$ cat src/rtl/motor_mix_pkg.sv
// Shared types and constants for the quad-X motor mixer.
package motor_mix_pkg;

    typedef enum logic [1:0] {DISARMED, SPINUP, ARMED} state_t;

    // Headroom bits so the four-term mix sum can never wrap.
    localparam int EXT_BITS = 2;

    // Per-motor {P,R,Y} signs, 1 = subtract. Index 0 is m1.
    localparam logic [3:0][2:0] MIX_SIGN = {3'b111, 3'b100, 3'b001, 3'b010};

    function automatic int ext_w(input int w);
        return w + EXT_BITS;
    endfunction

endpackage

$ cat src/rtl/mix_desat.sv
// Stages 2-3 of the mixer: airmode shift registered, then clamp to [lo, MOTOR_MAX].
module mix_desat
    import motor_mix_pkg::*;
#(
    parameter int W         = 16,
    parameter int XW        = 18,
    parameter int MOTOR_MAX = 1000
) (
    input  logic                 clk,
    input  logic                 en,
    input  logic signed [XW-1:0] mix [4],
    input  logic signed [W-1:0]  lo,
    output logic signed [W-1:0]  mot [4],
    output logic                 sat
);

    // Two more bits: shifting the most negative mix down by the largest
    // possible excess needs them.
    localparam int DW = XW + 2;
    localparam logic signed [DW-1:0] MAX_D = DW'(MOTOR_MAX);
    localparam logic signed [W-1:0]  MAX_W = W'(MOTOR_MAX);

    logic signed [XW-1:0] mx;
    logic signed [DW-1:0] shift;
    logic signed [DW-1:0] dsat [4];
    logic                 shifted;
    logic signed [DW-1:0] lo_d;

    always_comb begin
        mx = mix[0];
        for (int k = 1; k < 4; k++)
            if (mix[k] > mx) mx = mix[k];
        shift = '0;
        if (DW'(mx) > MAX_D) shift = DW'(mx) - MAX_D;
    end

    always_ff @(posedge clk) begin
        if (en) begin
            for (int k = 0; k < 4; k++) dsat[k] <= DW'(mix[k]) - shift;
            shifted <= (shift != '0);
        end
    end

    assign lo_d = DW'(lo);

    always_comb begin
        sat = shifted;
        for (int k = 0; k < 4; k++) begin
            if (dsat[k] > MAX_D) begin
                mot[k] = MAX_W;
                sat    = 1'b1;
            end else if (dsat[k] < lo_d) begin
                mot[k] = lo;
                sat    = 1'b1;
            end else begin
                mot[k] = W'(dsat[k]);
            end
        end
    end

endmodule

$ cat src/rtl/motor_mixer_sat.sv
// Pipelined quad-X mixer with airmode desaturation, clamping and arm/spin-up FSM.
module motor_mixer_sat
    import motor_mix_pkg::*;
#(
    parameter int W         = 16,
    parameter int MOTOR_MIN = 0,
    parameter int MOTOR_MAX = 1000,
    parameter int IDLE      = 100,
    parameter int RAMP_STEP = 25
) (
    input  logic                clk,
    input  logic                rst,
    input  logic                in_valid,
    input  logic signed [W-1:0] throttle,
    input  logic signed [W-1:0] pitch,
    input  logic signed [W-1:0] roll,
    input  logic signed [W-1:0] yaw,
    input  logic                arm,
    output logic                out_valid,
    output logic signed [W-1:0] m1,
    output logic signed [W-1:0] m2,
    output logic signed [W-1:0] m3,
    output logic signed [W-1:0] m4,
    output logic                armed,
    output logic                sat
);

    localparam int XW = ext_w(W);
    localparam int FW = W + 1;
    localparam logic signed [W-1:0]  MIN_W  = W'(MOTOR_MIN);
    localparam logic signed [W-1:0]  IDLE_W = W'(IDLE);
    localparam logic signed [FW-1:0] IDLE_F = FW'(IDLE);
    localparam logic signed [FW-1:0] STEP_F = FW'(RAMP_STEP);

    state_t               state;
    logic signed [W-1:0]  fl;
    logic signed [FW-1:0] fl_inc;
    logic [3:1]           vld_pipe;

    logic signed [XW-1:0] t_x, p_x, r_x, y_x;
    logic signed [XW-1:0] mix_c [4];
    logic signed [XW-1:0] mix_q [4];
    logic signed [W-1:0]  lo_c;
    logic signed [W-1:0]  mot_c [4];
    logic                 sat_c;
    logic signed [W-1:0]  mot_q [4];
    logic                 sat_q;

    assign fl_inc = FW'(fl) + STEP_F;

    always_ff @(posedge clk) begin
        if (rst) begin
            state <= DISARMED;
            fl    <= MIN_W;
        end else if (!arm) begin
            state <= DISARMED;
            fl    <= MIN_W;
        end else begin
            case (state)
                DISARMED: if (in_valid && throttle <= IDLE_W) begin
                    state <= SPINUP;
                    fl    <= MIN_W;
                end
                SPINUP: if (fl_inc >= IDLE_F) begin
                    fl    <= IDLE_W;
                    state <= ARMED;
                end else begin
                    fl <= W'(fl_inc);
                end
                default: ;
            endcase
        end
    end

    assign armed = (state == ARMED);

    assign t_x = XW'(throttle);
    assign p_x = XW'(pitch);
    assign r_x = XW'(roll);
    assign y_x = XW'(yaw);

    always_comb begin
        for (int k = 0; k < 4; k++)
            mix_c[k] = t_x
                + (MIX_SIGN[k][2] ? -p_x : p_x)
                + (MIX_SIGN[k][1] ? -r_x : r_x)
                + (MIX_SIGN[k][0] ? -y_x : y_x);
    end

    always_ff @(posedge clk) begin
        if (rst) vld_pipe <= '0;
        else     vld_pipe <= {vld_pipe[2:1], in_valid};
    end

    always_ff @(posedge clk) begin
        if (in_valid)
            for (int k = 0; k < 4; k++) mix_q[k] <= mix_c[k];
    end

    assign lo_c = (state == ARMED) ? IDLE_W : MIN_W;

    mix_desat #(.W(W), .XW(XW), .MOTOR_MAX(MOTOR_MAX)) u_desat (
        .clk (clk),
        .en  (vld_pipe[1]),
        .mix (mix_q),
        .lo  (lo_c),
        .mot (mot_c),
        .sat (sat_c)
    );

    // A low arm level forces the floor even before the state register
    // catches up, so no in-flight sample can leak a live command.
    always_ff @(posedge clk) begin
        if (rst) begin
            for (int k = 0; k < 4; k++) mot_q[k] <= MIN_W;
            sat_q <= 1'b0;
        end else if (vld_pipe[2]) begin
            if (!arm || state == DISARMED) begin
                for (int k = 0; k < 4; k++) mot_q[k] <= MIN_W;
                sat_q <= 1'b0;
            end else if (state == SPINUP) begin
                for (int k = 0; k < 4; k++) mot_q[k] <= fl;
                sat_q <= 1'b0;
            end else begin
                for (int k = 0; k < 4; k++) mot_q[k] <= mot_c[k];
                sat_q <= sat_c;
            end
        end
    end

    assign out_valid = vld_pipe[3];
    assign m1  = mot_q[0];
    assign m2  = mot_q[1];
    assign m3  = mot_q[2];
    assign m4  = mot_q[3];
    assign sat = sat_q;

endmodule

$ cat config.mk
export PLATFORM = ihp-sg13g2
export DESIGN_NAME = motor_mixer_sat
export DESIGN_NICKNAME = d
export VERILOG_FILES = /design/src/rtl/motor_mix_pkg.sv /design/src/rtl/mix_desat.sv /design/src/rtl/motor_mixer_sat.sv
export SDC_FILE = /design/constraint.sdc
export NUM_CORES = 1
export LEC_CHECK = 0
export ABC_AREA = 1
export BUFFER_PORTS_ARGS = -buffer_cell sg13g2_buf_2
export CORE_MARGIN = 20
export CORE_UTILIZATION = 50
export DETAILED_ROUTE_END_ITERATION = 16
export HOLD_SLACK_MARGIN = 0.08
export PLACE_DENSITY = 0.73
export SLEW_MARGIN = 20
export SYNTH_ARGS = -nofsm -noshare
export SYNTH_HDL_FRONTEND = slang
export SYNTH_SLANG_ARGS = --single-unit
$ cat constraint.sdc
create_clock -name clk -period 7.96 [get_ports clk]
set_input_delay 0.796 -clock clk [delete_from_list [all_inputs] [get_ports clk]]
set_output_delay 0.796 -clock clk [all_outputs]
set_load 0.03 [all_outputs]
Word-level counts from Yosys, hierarchy flattened --
Memories as Yosys holds them, arrays and structs flattened. Index checks and enable logic that the tools add are counted.
Word-level totals: memories kept 2, register bits after elaboration 95, memory bits (writable) 144, logic and storage cells 129, input port bits 68, output and inout port bits 67
Memories:
- u_desat.dsat | depth 4, width 20, read ports 4, clocked after Yosys merged registers in 0, write ports 4, RTL line mix_desat.sv:25 | logic signed [DW-1:0] dsat [4];
- mot_q | depth 4, width 16, read ports 4, clocked after Yosys merged registers in 0, write ports 4, RTL line motor_mixer_sat.sv:46 | logic signed [W-1:0] mot_q [4];
Operators by class: muxes and demuxes 59, magnitude comparators 14, equality and inequality tests 4, bitwise logic cells 13, add/subtract/negate cells 19, reductions and logical operators 9
Operators with widths (count):
- two-way mux 16 bit | 22
- greater-than comparator 20 x 11 -> 1 bit (second input constant) | 4
- less-than comparator 20 x 8 -> 1 bit | 4
- subtractor 18 x 20 -> 20 bit | 4
- adder 18 x 16 -> 18 bit | 3
- adder 18 bit | 3
- greater-than comparator 18 bit | 3
- two-way mux 18 bit | 3
- negation 16 -> 18 bit | 3
- case mux 16 bit (2 select lines) | 1
- two-way mux 1 bit | 28
- two-way mux 20 bit | 1
- nonzero test 20 bit | 1
- subtractor 18 x 11 -> 19 bit (second input constant) | 1
- adder 16 x 18 -> 18 bit | 1
- adder 17 x 16 -> 18 bit | 1
- adder 17 x 18 -> 18 bit | 1
- greater-than comparator 18 x 11 -> 1 bit (second input constant) | 1
- adder 16 x 16 -> 17 bit | 1
- adder 16 x 6 -> 17 bit (second input constant) | 1
- greater-or-equal comparator 17 x 8 -> 1 bit (second input constant) | 1
- less-or-equal comparator 16 x 8 -> 1 bit (second input constant) | 1
- bitwise OR 1 bit | 12
- two-way mux 7 bit | 1
- 14 further kinds | 16

Logic depth before layout (Yosys ltp) --
Gate-level depths: netlist of run 1.
depth after elaboration 13, gate-level depth with buffers 82, gate-level depth less buffers 72

Modules after synthesis --
From an unflattened synthesis of run 1, not the netlist that was laid out.
Second synthesis, totals: cells, all modules 3750, area, all modules 41844.0 sq um
By module, submodules not included:
- motor_mixer_sat | times used 1, sequential area each 7593.3 sq um, area each 22707.0 sq um, cells each 1911
- mix_desat | times used 1, sequential area each 3772.1 sq um, area each 19136.9 sq um, cells each 1839

Worst setup path before layout of run 1 --
Ideal clock, no wire load.
path type register -> register, from reg mix_q[57] (netlist name), to mem u_desat.dsat[3][17] (netlist name), arrival 4.932 ns, path slack 2.911 ns, library setup time 0.117 ns, buffers on the path 12, cell stages (with the launch flop) 77, cells stage by stage dfrbpq_1 buf_8 inv_4 nand2_2 nand2_1 nor2_2 nand2_2 nand2_2 nand2_2 nand2_2 nand2_2 nand2_2 nand2_2 nand2_2 nand2_2 nand2_2 nand2_2 nand2_2 [41 not listed] inv_1 nand2_2 nand3_1 nand2_2 nand3_1 nand2_2 nand3_1 nand2_2 nand3_1 nand2_2 nand3_1 nand2_2 nand3_1 nand2_2 nand2_1 nand2_1 nand3_1 nand2_2
RTL lines:
- start: declaration | RTL line motor_mixer_sat.sv:42 | logic signed [XW-1:0] mix_q [4];
- end: declaration | RTL line mix_desat.sv:25

==> flow_summary.toml, run 1 <==
[grt]
grt-ovfl-total = 0
grt_pass1_vias = 18800
use_metal4_pct = 0.388
grt_pass1_wl_um = 114000
grt_start_max_net_pins = 9
use_metal2_pct = 23.2
antenna_found_initial = 0
grt_most_used_layer = "Metal2"
grt_use_metal3_pct = 16.3
grt_use_total_pct = 9.82

[synthesis]
yosys_warnings = 1
syn-cell-area_um2 = 36000
syn_inst = 3048
avgSynthCellArea_um2 = 11.8
yosysSeqAreaShare_pct = 29.6
synth_cell_types = 36
synth.ff_latch_count = 217

[run]
maxCapViolCount = 0

[timing]
post-route-period-util_pct = 87.4
rsz0062_at_grt = "false"
slew_headroom_pct = 83.1
finClkSkew_ns = 0.0201
slew_violations = 0
worst_pin_slew_ns = 0.423
fmax_ghz = 0.144
drv_fanout = 0
min_period_ns = 6.96
worst_hold_slack_ns = 0.297
setup_slack_ns = 1.00
hold_viol = 0
setup-tns-final_ns = 0
setup_violations = 0

[die]
ios = 135
start_util_pct = 50.7
core_um2 = 70900
die_h_um = 308
die_w_um = 308
die_area_um2 = 95000
taps = 0
std_cell_rows = 70

[route]
routed_via_density = 5.71
vias = 19100
drc = 0
drtIter0Drc = 1032
drt_wl_total_um = 73000
antenna_left = 0
routedWlPerCell_um = 21.9
detail_route.first_pass.iterations = 5

[finish]
n_antenna_cell = 0
drive_gt1_share_pct = 8.42
final_common_cell = "nand2_1"
syn2layout_area_growth_pct = 8.30
layout_common_cells = "nand2_1, inv_1, nor2_1"
nets = 3404
final_util_pct = 55.0

[clock_tree]
clockBufferDepth = 3
clock-sinks = 217
cts_resized = 0
clk_latency_ns = 0.32
ctsHtreeMaxLevel = 2
cts_buffers = 33
cts_root_buf = "buf_8"
cts_tree = "built"
hold_buffers = 0
postCtsSetupBuffers = 0
path_clk_slew_ns = 0.03

[critical_path]
path_delay_family = "simple AND/OR/NAND/NOR gates"
path_buf_inv = 9
cp-end-kind = "flip-flop"
crit_required_ns = 8.14
crit_path_frequent_cell = "nand2_2"
reg2reg_from = "mix_q[58]$_DFFE_PP_"
crit_start = "mix_q[58]$_DFFE_PP_"
slowest_delay_ns = 0.27
startpoint_type = "flip-flop"
worstPathMaxFanout = 8
crit_arrival_ns = 7.14
cpMaxStageDelayCell = "dfrbpq_1"
critPathKind = "reg -> reg"

[placement]
post-dp-hpwl_um = 62200
place.port_buffers = 134
dp_slack_ns = 1.23
place_congestion = 0.539

[worst_hold_path]
min-delay-start = "mot_q[0][3]$_DFFE_PP_"
hp-class = "reg -> reg"

[outcome]
status = "complete, no violations"
layer usage:
layer / wire length [um] / share of wire, %
Metal5: 13 / 0.018
Metal4: 3160 / 4.3
Metal3: 33500 / 46
Metal2: 36400 / 50
registers in the layout (all words and copies together), names as in the netlist:
name             count
u_desat.dsat        73
mix_q               69
mot_q               52
fl                  16
vld_pipe             3
state                2
sat                  1
u_desat.shifted      1
layout make-up:
type                    instances  area, um^2
fillers                      4195       31900
multi-input cells            2258       21300
flip-flops and latches        217       10600
inverters                     386        2150
repair buffers                223        1860
tie cells                     217        1570
clock buffers                  34        1430
clock inverters                 1        5.44
worst reg2reg max path, delay by kind of cell, from the launching register on:
family / cells / stage delay, ns
AND/OR/NAND/NOR: 48 / 4.22
buffers and inverters: 9 / 1.24
flip-flops: 1 / 0.27
AO/OA/AOI/OAI: 7 / 1.13
synth_stat cells, drive strengths merged:
| cell type | n | area share (%) |
|---|---|---|
| nand3b | 5 | 0.18 |
| and3 | 4 | 0.14 |
| nor3 | 29 | 0.77 |
| dfrbpq | 217 | 30 |
| nor2 | 380 | 7.8 |
| xnor2 | 221 | 8.9 |
| nor4 | 14 | 0.42 |
| a221oi | 2 | 0.081 |
| or3 | 1 | 0.035 |
| and4 | 1 | 0.040 |
| and2 | 42 | 1.1 |
| tiehi | 1 | 0.020 |
| nand3 | 170 | 4.3 |
| a21oi | 273 | 6.9 |
| or4 | 1 | 0.040 |
| a22oi | 54 | 1.6 |
| buf | 186 | 5.2 |
| nand2b | 109 | 2.7 |
| xor2 | 118 | 4.8 |
| or2 | 3 | 0.076 |
| a21o | 30 | 1.1 |
| nand2 | 568 | 12 |
| nand4 | 14 | 0.42 |
| inv | 386 | 6.0 |
| nor2b | 63 | 1.6 |
| o21ai | 156 | 3.9 |
stage by stage:
stage / std cells / cell area (um^2)
4_1_cts: 3336 / 38900
5_1_grt: 3336 / 38900
6_report: 3336 / 38900
3_3_place_gp: 3301 / 37500
3_5_place_dp: 3301 / 37500
2_1_floorplan: 3264 / 37500
logic make-up (layout without fill, tap and decap cells):
| family | count (synthesis) | after routing | synth area share [%] |
|---|---|---|---|
| AND/OR/NAND/NOR | 1404 | 1404 | 31.9 |
| buffers and inverters | 572 | 644 | 11.2 |
| AO/OA/AOI/OAI | 515 | 515 | 13.6 |
| XOR/XNOR | 339 | 339 | 13.7 |
| flip-flops | 217 | 217 | 29.6 |
| other | 1 | 217 | 0.0202 |
path summary, 6_finish.rpt:
| check | to | slack (ns) | cells after the start |
|---|---|---|---|
| worst max-delay path | u_desat.dsat[2][19]$_DFFE_PP_ | 1.00 | 64 |
| worst min-delay path | mot_q[0][3]$_DFFE_PP_ | 0.30 | 2 |
| worst max register to register | u_desat.dsat[2][19]$_DFFE_PP_ | 1.00 | 64 |
| worst min register to register | mot_q[0][3]$_DFFE_PP_ | 0.30 | 2 |
Power of run 1 is not shown: default switching activity piles up to over one toggle a cycle in this logic, so the estimate is an artifact.
==> run 2, diff against run 1 <==
- PLACE_DENSITY: 0.73 -> 0.68
==> run 2 against run 1 <==
Compared with the run above:
- non-clock buffer count increased by 3
- global-route usage increased by 0.17 points
- first-iteration DRC count decreased by 5.1%
- highest routed layer unchanged
- clock-buffer cell count unchanged
- clock skew decreased by 0.0049 ns
- via count decreased by 0.13%
- register-to-register slack improved by 0.06 ns
- die area unchanged
- critical path type unchanged
- worst setup slack improved by 0.063 ns
- sequential share of layout area about the same
==> flow_summary.toml, run 2 (same netlist as run 1, synthesis figures left out) <==
[outcome]
status = "complete, no violations"

[finish]
layout_common_cells = "nand2_1, inv_1, nor2_1"
largest_reg_flops = 73
top_regs = "u_desat.dsat: 73 flops, mix_q: 69 flops, mot_q: 52 flops"
n_antenna_cell = 0
syn2layout_area_growth_pct = 8.36
top_register = "u_desat.dsat"
fill_cells = 4257
drive_gt1_share_pct = 8.42
final_common_cell = "nand2_1"
nets = 3407

[clock_tree]
hold_buffers = 0
path_clk_slew_ns = 0.03
cts_tree = "built"
clockBufferDepth = 3
cts_buffers = 33
cts_resized = 0
clock-sinks = 217
clk_latency_ns = 0.31
cts_root_buf = "buf_8"
postCtsSetupBuffers = 0
ctsHtreeMaxLevel = 2

[route]
drtIter0Drc = 979
drc = 0
antenna_left = 0
routedWlPerCell_um = 22.1
vias = 19000
drt_wl_total_um = 73800
routed_via_density = 5.70
detail_route.first_pass.iterations = 5

[grt]
grt-ovfl-total = 0
grt_start_max_net_pins = 9
grt_use_total_pct = 9.99
antenna_found_initial = 0
grt_pass1_wl_um = 116000
grt_pass1_vias = 18900

[timing]
min_period_ns = 6.89
setup_violations = 0
post-route-period-util_pct = 86.6
hold_viol = 0
rsz0062_at_grt = "false"
drv_fanout = 0
setup-tns-final_ns = 0
slew_headroom_pct = 81.3
finClkSkew_ns = 0.0152
fmax_ghz = 0.145
slew_violations = 0
worst_pin_slew_ns = 0.468

[die]
start_util_pct = 50.7
die_h_um = 308
std_cell_rows = 70
core_um2 = 70900
die_w_um = 308
die_area_um2 = 95000
ios = 135
taps = 0

[placement]
place_congestion = 0.523
place.port_buffers = 134
post-dp-hpwl_um = 62900

[critical_path]
cpMaxStageDelayCell = "dfrbpq_1"
crit_path_frequent_cell = "nand3_1"
crit_arrival_ns = 7.07
crit_required_ns = 8.14
path_delay_family = "simple AND/OR/NAND/NOR gates"
slowest_delay_ns = 0.24
cp-end-kind = "flip-flop"
startpoint_type = "flip-flop"
worstPathMaxFanout = 8
critPathKind = "reg -> reg"
path_buf_inv = 8

[run]
maxCapViolCount = 0

[worst_hold_path]
hp-class = "reg -> reg"
[run 2: changes by cell type in the layout (fill, tap and decap cells not counted), sizes merged]
cell  delta
buf      +3
[run 2: final cells by class]
class / instances / area (um^2) / area share [%]
clock inverter: 1 / 5.44 / 0.0140
multi-input combinational: 2258 / 21300 / 54.6
tie: 217 / 1570 / 4.04
sequential: 217 / 10600 / 27.3
inverter: 386 / 2150 / 5.52
clock buffer: 34 / 1430 / 3.68
timing repair buffer: 226 / 1880 / 4.83
[run 2: metrics by stage]
step                std cells  hold WS, ns  instance area (um^2)  setup slack (ns)  utilization (%)
floorplan                3264        0.267                 37500              2.91                -
finish                   3339        0.291                 39000              1.07             55.0
CTS                      3339        0.286                 39000              1.19             55.0
detailed placement       3304        0.285                 37500              1.22             53.0
global route             3339        0.288                 39000             0.398             55.0
global placement         3304        0.282                 37500              1.45             53.0
[run 2: layer usage]
layer | share of wire, % | routed length [um] | global-route usage [%] | vias to the layer above
Metal2 | 50 | 36700 | 24.0 | 8482
Metal1 | - | - | - | 10100
Metal4 | 4.6 | 3390 | 0.275 | 6
Metal3 | 46 | 33700 | 16.4 | 465
Metal5 | 0.076 | 56 | 0 | -
[run 2: worst paths after layout]
check	startpoint	end	slack (ns)	depth (start not counted)
min	vld_pipe[2]$_SDFF_PP0_	vld_pipe[3]$_SDFF_PP0_	0.29	1
max	mix_q[48]$_DFFE_PP_	u_desat.dsat[0][18]$_DFFE_PP_	1.07	55
min reg2reg	vld_pipe[2]$_SDFF_PP0_	vld_pipe[3]$_SDFF_PP0_	0.29	1
max reg2reg	mix_q[48]$_DFFE_PP_	u_desat.dsat[0][18]$_DFFE_PP_	1.07	55
[run 2: worst register-to-register path, delay by kind of cell, from the launching register on]
family,cells,stage delay (ns)
AND/OR/NAND/NOR,39,4.02
XOR/XNOR,1,0.18
buffers and inverters,8,1.22
flip-flops,1,0.24
AO/OA/AOI/OAI,7,1.09
Power of run 2 is left out for the same reason.
==> run 3, diff against run 2 <==
- CORE_UTILIZATION: 50 -> 65
- GPL_TIMING_DRIVEN: not set -> 0
- PLACE_DENSITY: 0.68 -> 0.86
- TNS_END_PERCENT: not set -> 10
==> run 3 against run 2 <==
Compared with the run above:
- cell count increased by 4.0%
- non-clock buffer count up 132
- global-route usage rose by 3.4 points
- sequential share of layout area is 1.0 points lower
- via count up 6.8%
- fmax is 8.0% lower
- first-iteration DRC count up 41%
- register-to-register slack got worse by 0.60 ns
- critical endpoint is now u_desat.dsat[2][19]$_DFFE_PP_
==> flow_summary.toml, run 3 (same netlist as run 1, synthesis figures left out) <==
[clock_tree]
path_clk_slew_ns = 0.03
cts_root_buf = "buf_8"
clock-sinks = 217
clockBufferDepth = 3
hold_buffers = 0
cts_tree = "built"
clk_latency_ns = 0.31
ctsHtreeMaxLevel = 2
cts_buffers = 33

[finish]
syn2layout_area_growth_pct = 12.5
top_regs = "u_desat.dsat: 73 flops, mix_q: 69 flops, mot_q: 52 flops"
final_common_cell = "nand2_1"
drive_gt1_share_pct = 9.02
final_util_pct = 74.7
n_antenna_cell = 0
largest_reg_flops = 73
top_register = "u_desat.dsat"
nets = 3539
layout_common_cells = "nand2_1, inv_1, nor2_1"
fill_cells = 2636

[placement]
post-dp-hpwl_um = 67400
place.port_buffers = 98
place_congestion = 0.541

[critical_path]
cpMaxStageDelayCell = "dfrbpq_1"
cp-end-kind = "flip-flop"
slowest_delay_ns = 0.22
crit_arrival_ns = 7.67
crit_path_frequent_cell = "nand2_2"
crit_required_ns = 8.14
startpoint_type = "flip-flop"
worstPathMaxFanout = 8
critPathKind = "reg -> reg"

[timing]
setup-tns-final_ns = 0
slew_violations = 0
hold_viol = 0
drv_fanout = 0
setup_violations = 0
finClkSkew_ns = 0.00479
rsz0062_at_grt = "false"
worst_hold_slack_ns = 0.296
slew_headroom_pct = 78.7
post-route-period-util_pct = 94.1
min_period_ns = 7.49
worst_pin_slew_ns = 0.535
fmax_ghz = 0.134

[route]
vias = 20300
drt_wl_total_um = 79800
metal4_length_um = 7440
antenna_left = 0
drtIter0Drc = 1376
detail_route.first_pass.iterations = 5
routed_via_density = 5.85
drt-metal2-wl_um = 41400
routed-wl-metal3_um = 30900
drc = 0
routedWlPerCell_um = 23.0

[grt]
grt_start_max_net_pins = 9
grt-ovfl-total = 0
grt_pass1_wl_um = 124000
grt_use_total_pct = 13.4
grt_pass1_vias = 19200
antenna_found_initial = 0

[die]
core_um2 = 54100
die_w_um = 275
start_util_pct = 66.4
die_h_um = 275
die_area_um2 = 75700
taps = 0
std_cell_rows = 61
ios = 135

[worst_hold_path]
hp-class = "reg -> reg"

[outcome]
status = "complete, no violations"

[run]
maxCapViolCount = 0
==> run 3: cell type report <==
class / count / area [um^2] / share of cell area (%)
tie cells: 217 / 1570 / 3.89
plain buffers: 186 / 1880 / 4.66
repair buffers: 172 / 1470 / 3.62
multi-input cells: 2258 / 21300 / 52.7
inverters: 386 / 2150 / 5.32
clock buffers: 34 / 1430 / 3.54
flip-flops and latches: 217 / 10600 / 26.3
clock inverters: 1 / 5.44 / 0.0135
==> run 3: worst max-delay path: cells and delay by family, from the launching register on <==
family,cells,cell delay (ns)
AND/OR/NAND/NOR,45,3.64
buffers and inverters,25,2.62
AO/OA/AOI/OAI,6,0.69
flip-flops,1,0.22
XOR/XNOR,1,0.16
==> run 3: worst paths after layout <==
path                            startpoint  slack [ns]  cells past startpoint                             to
max                    mix_q[38]$_DFFE_PP_        0.47                     77  u_desat.dsat[2][19]$_DFFE_PP_
min          u_desat.dsat[1][17]$_DFFE_PP_        0.30                      2  u_desat.dsat[1][17]$_DFFE_PP_
max reg2reg            mix_q[38]$_DFFE_PP_        0.47                     77  u_desat.dsat[2][19]$_DFFE_PP_
min reg2reg  u_desat.dsat[1][17]$_DFFE_PP_        0.30                      2  u_desat.dsat[1][17]$_DFFE_PP_
==> run 3: through the flow <==
stage | worst slack [ns] | area, um^2 | std cells
2_1_floorplan | 2.91 | 37500 | 3264
3_3_place_gp | 1.71 | 38400 | 3362
3_5_place_dp | -0.227 | 38900 | 3430
4_1_cts | 0.0457 | 40400 | 3467
5_1_grt | 0.00446 | 40500 | 3471
6_report | 0.469 | 40500 | 3471
==> run 3: metal layers <==
layer	track usage [%]	vias up	share of wire (%)
Metal5	0	-	0.041
Metal4	1.54	16	9.3
Metal3	18.5	878	39
Metal2	35.6	9074	52
Metal1	-	10300	-
==> run 3: timing repair <==
item,4_1_cts,5_1_grt
hold endpoints to repair,0,0
pin swaps,0,3
endpoints found under the setup margin,9,25
setup buffers,2,4
gates resized for setup,2,11
Power of run 3 is left out for the same reason.
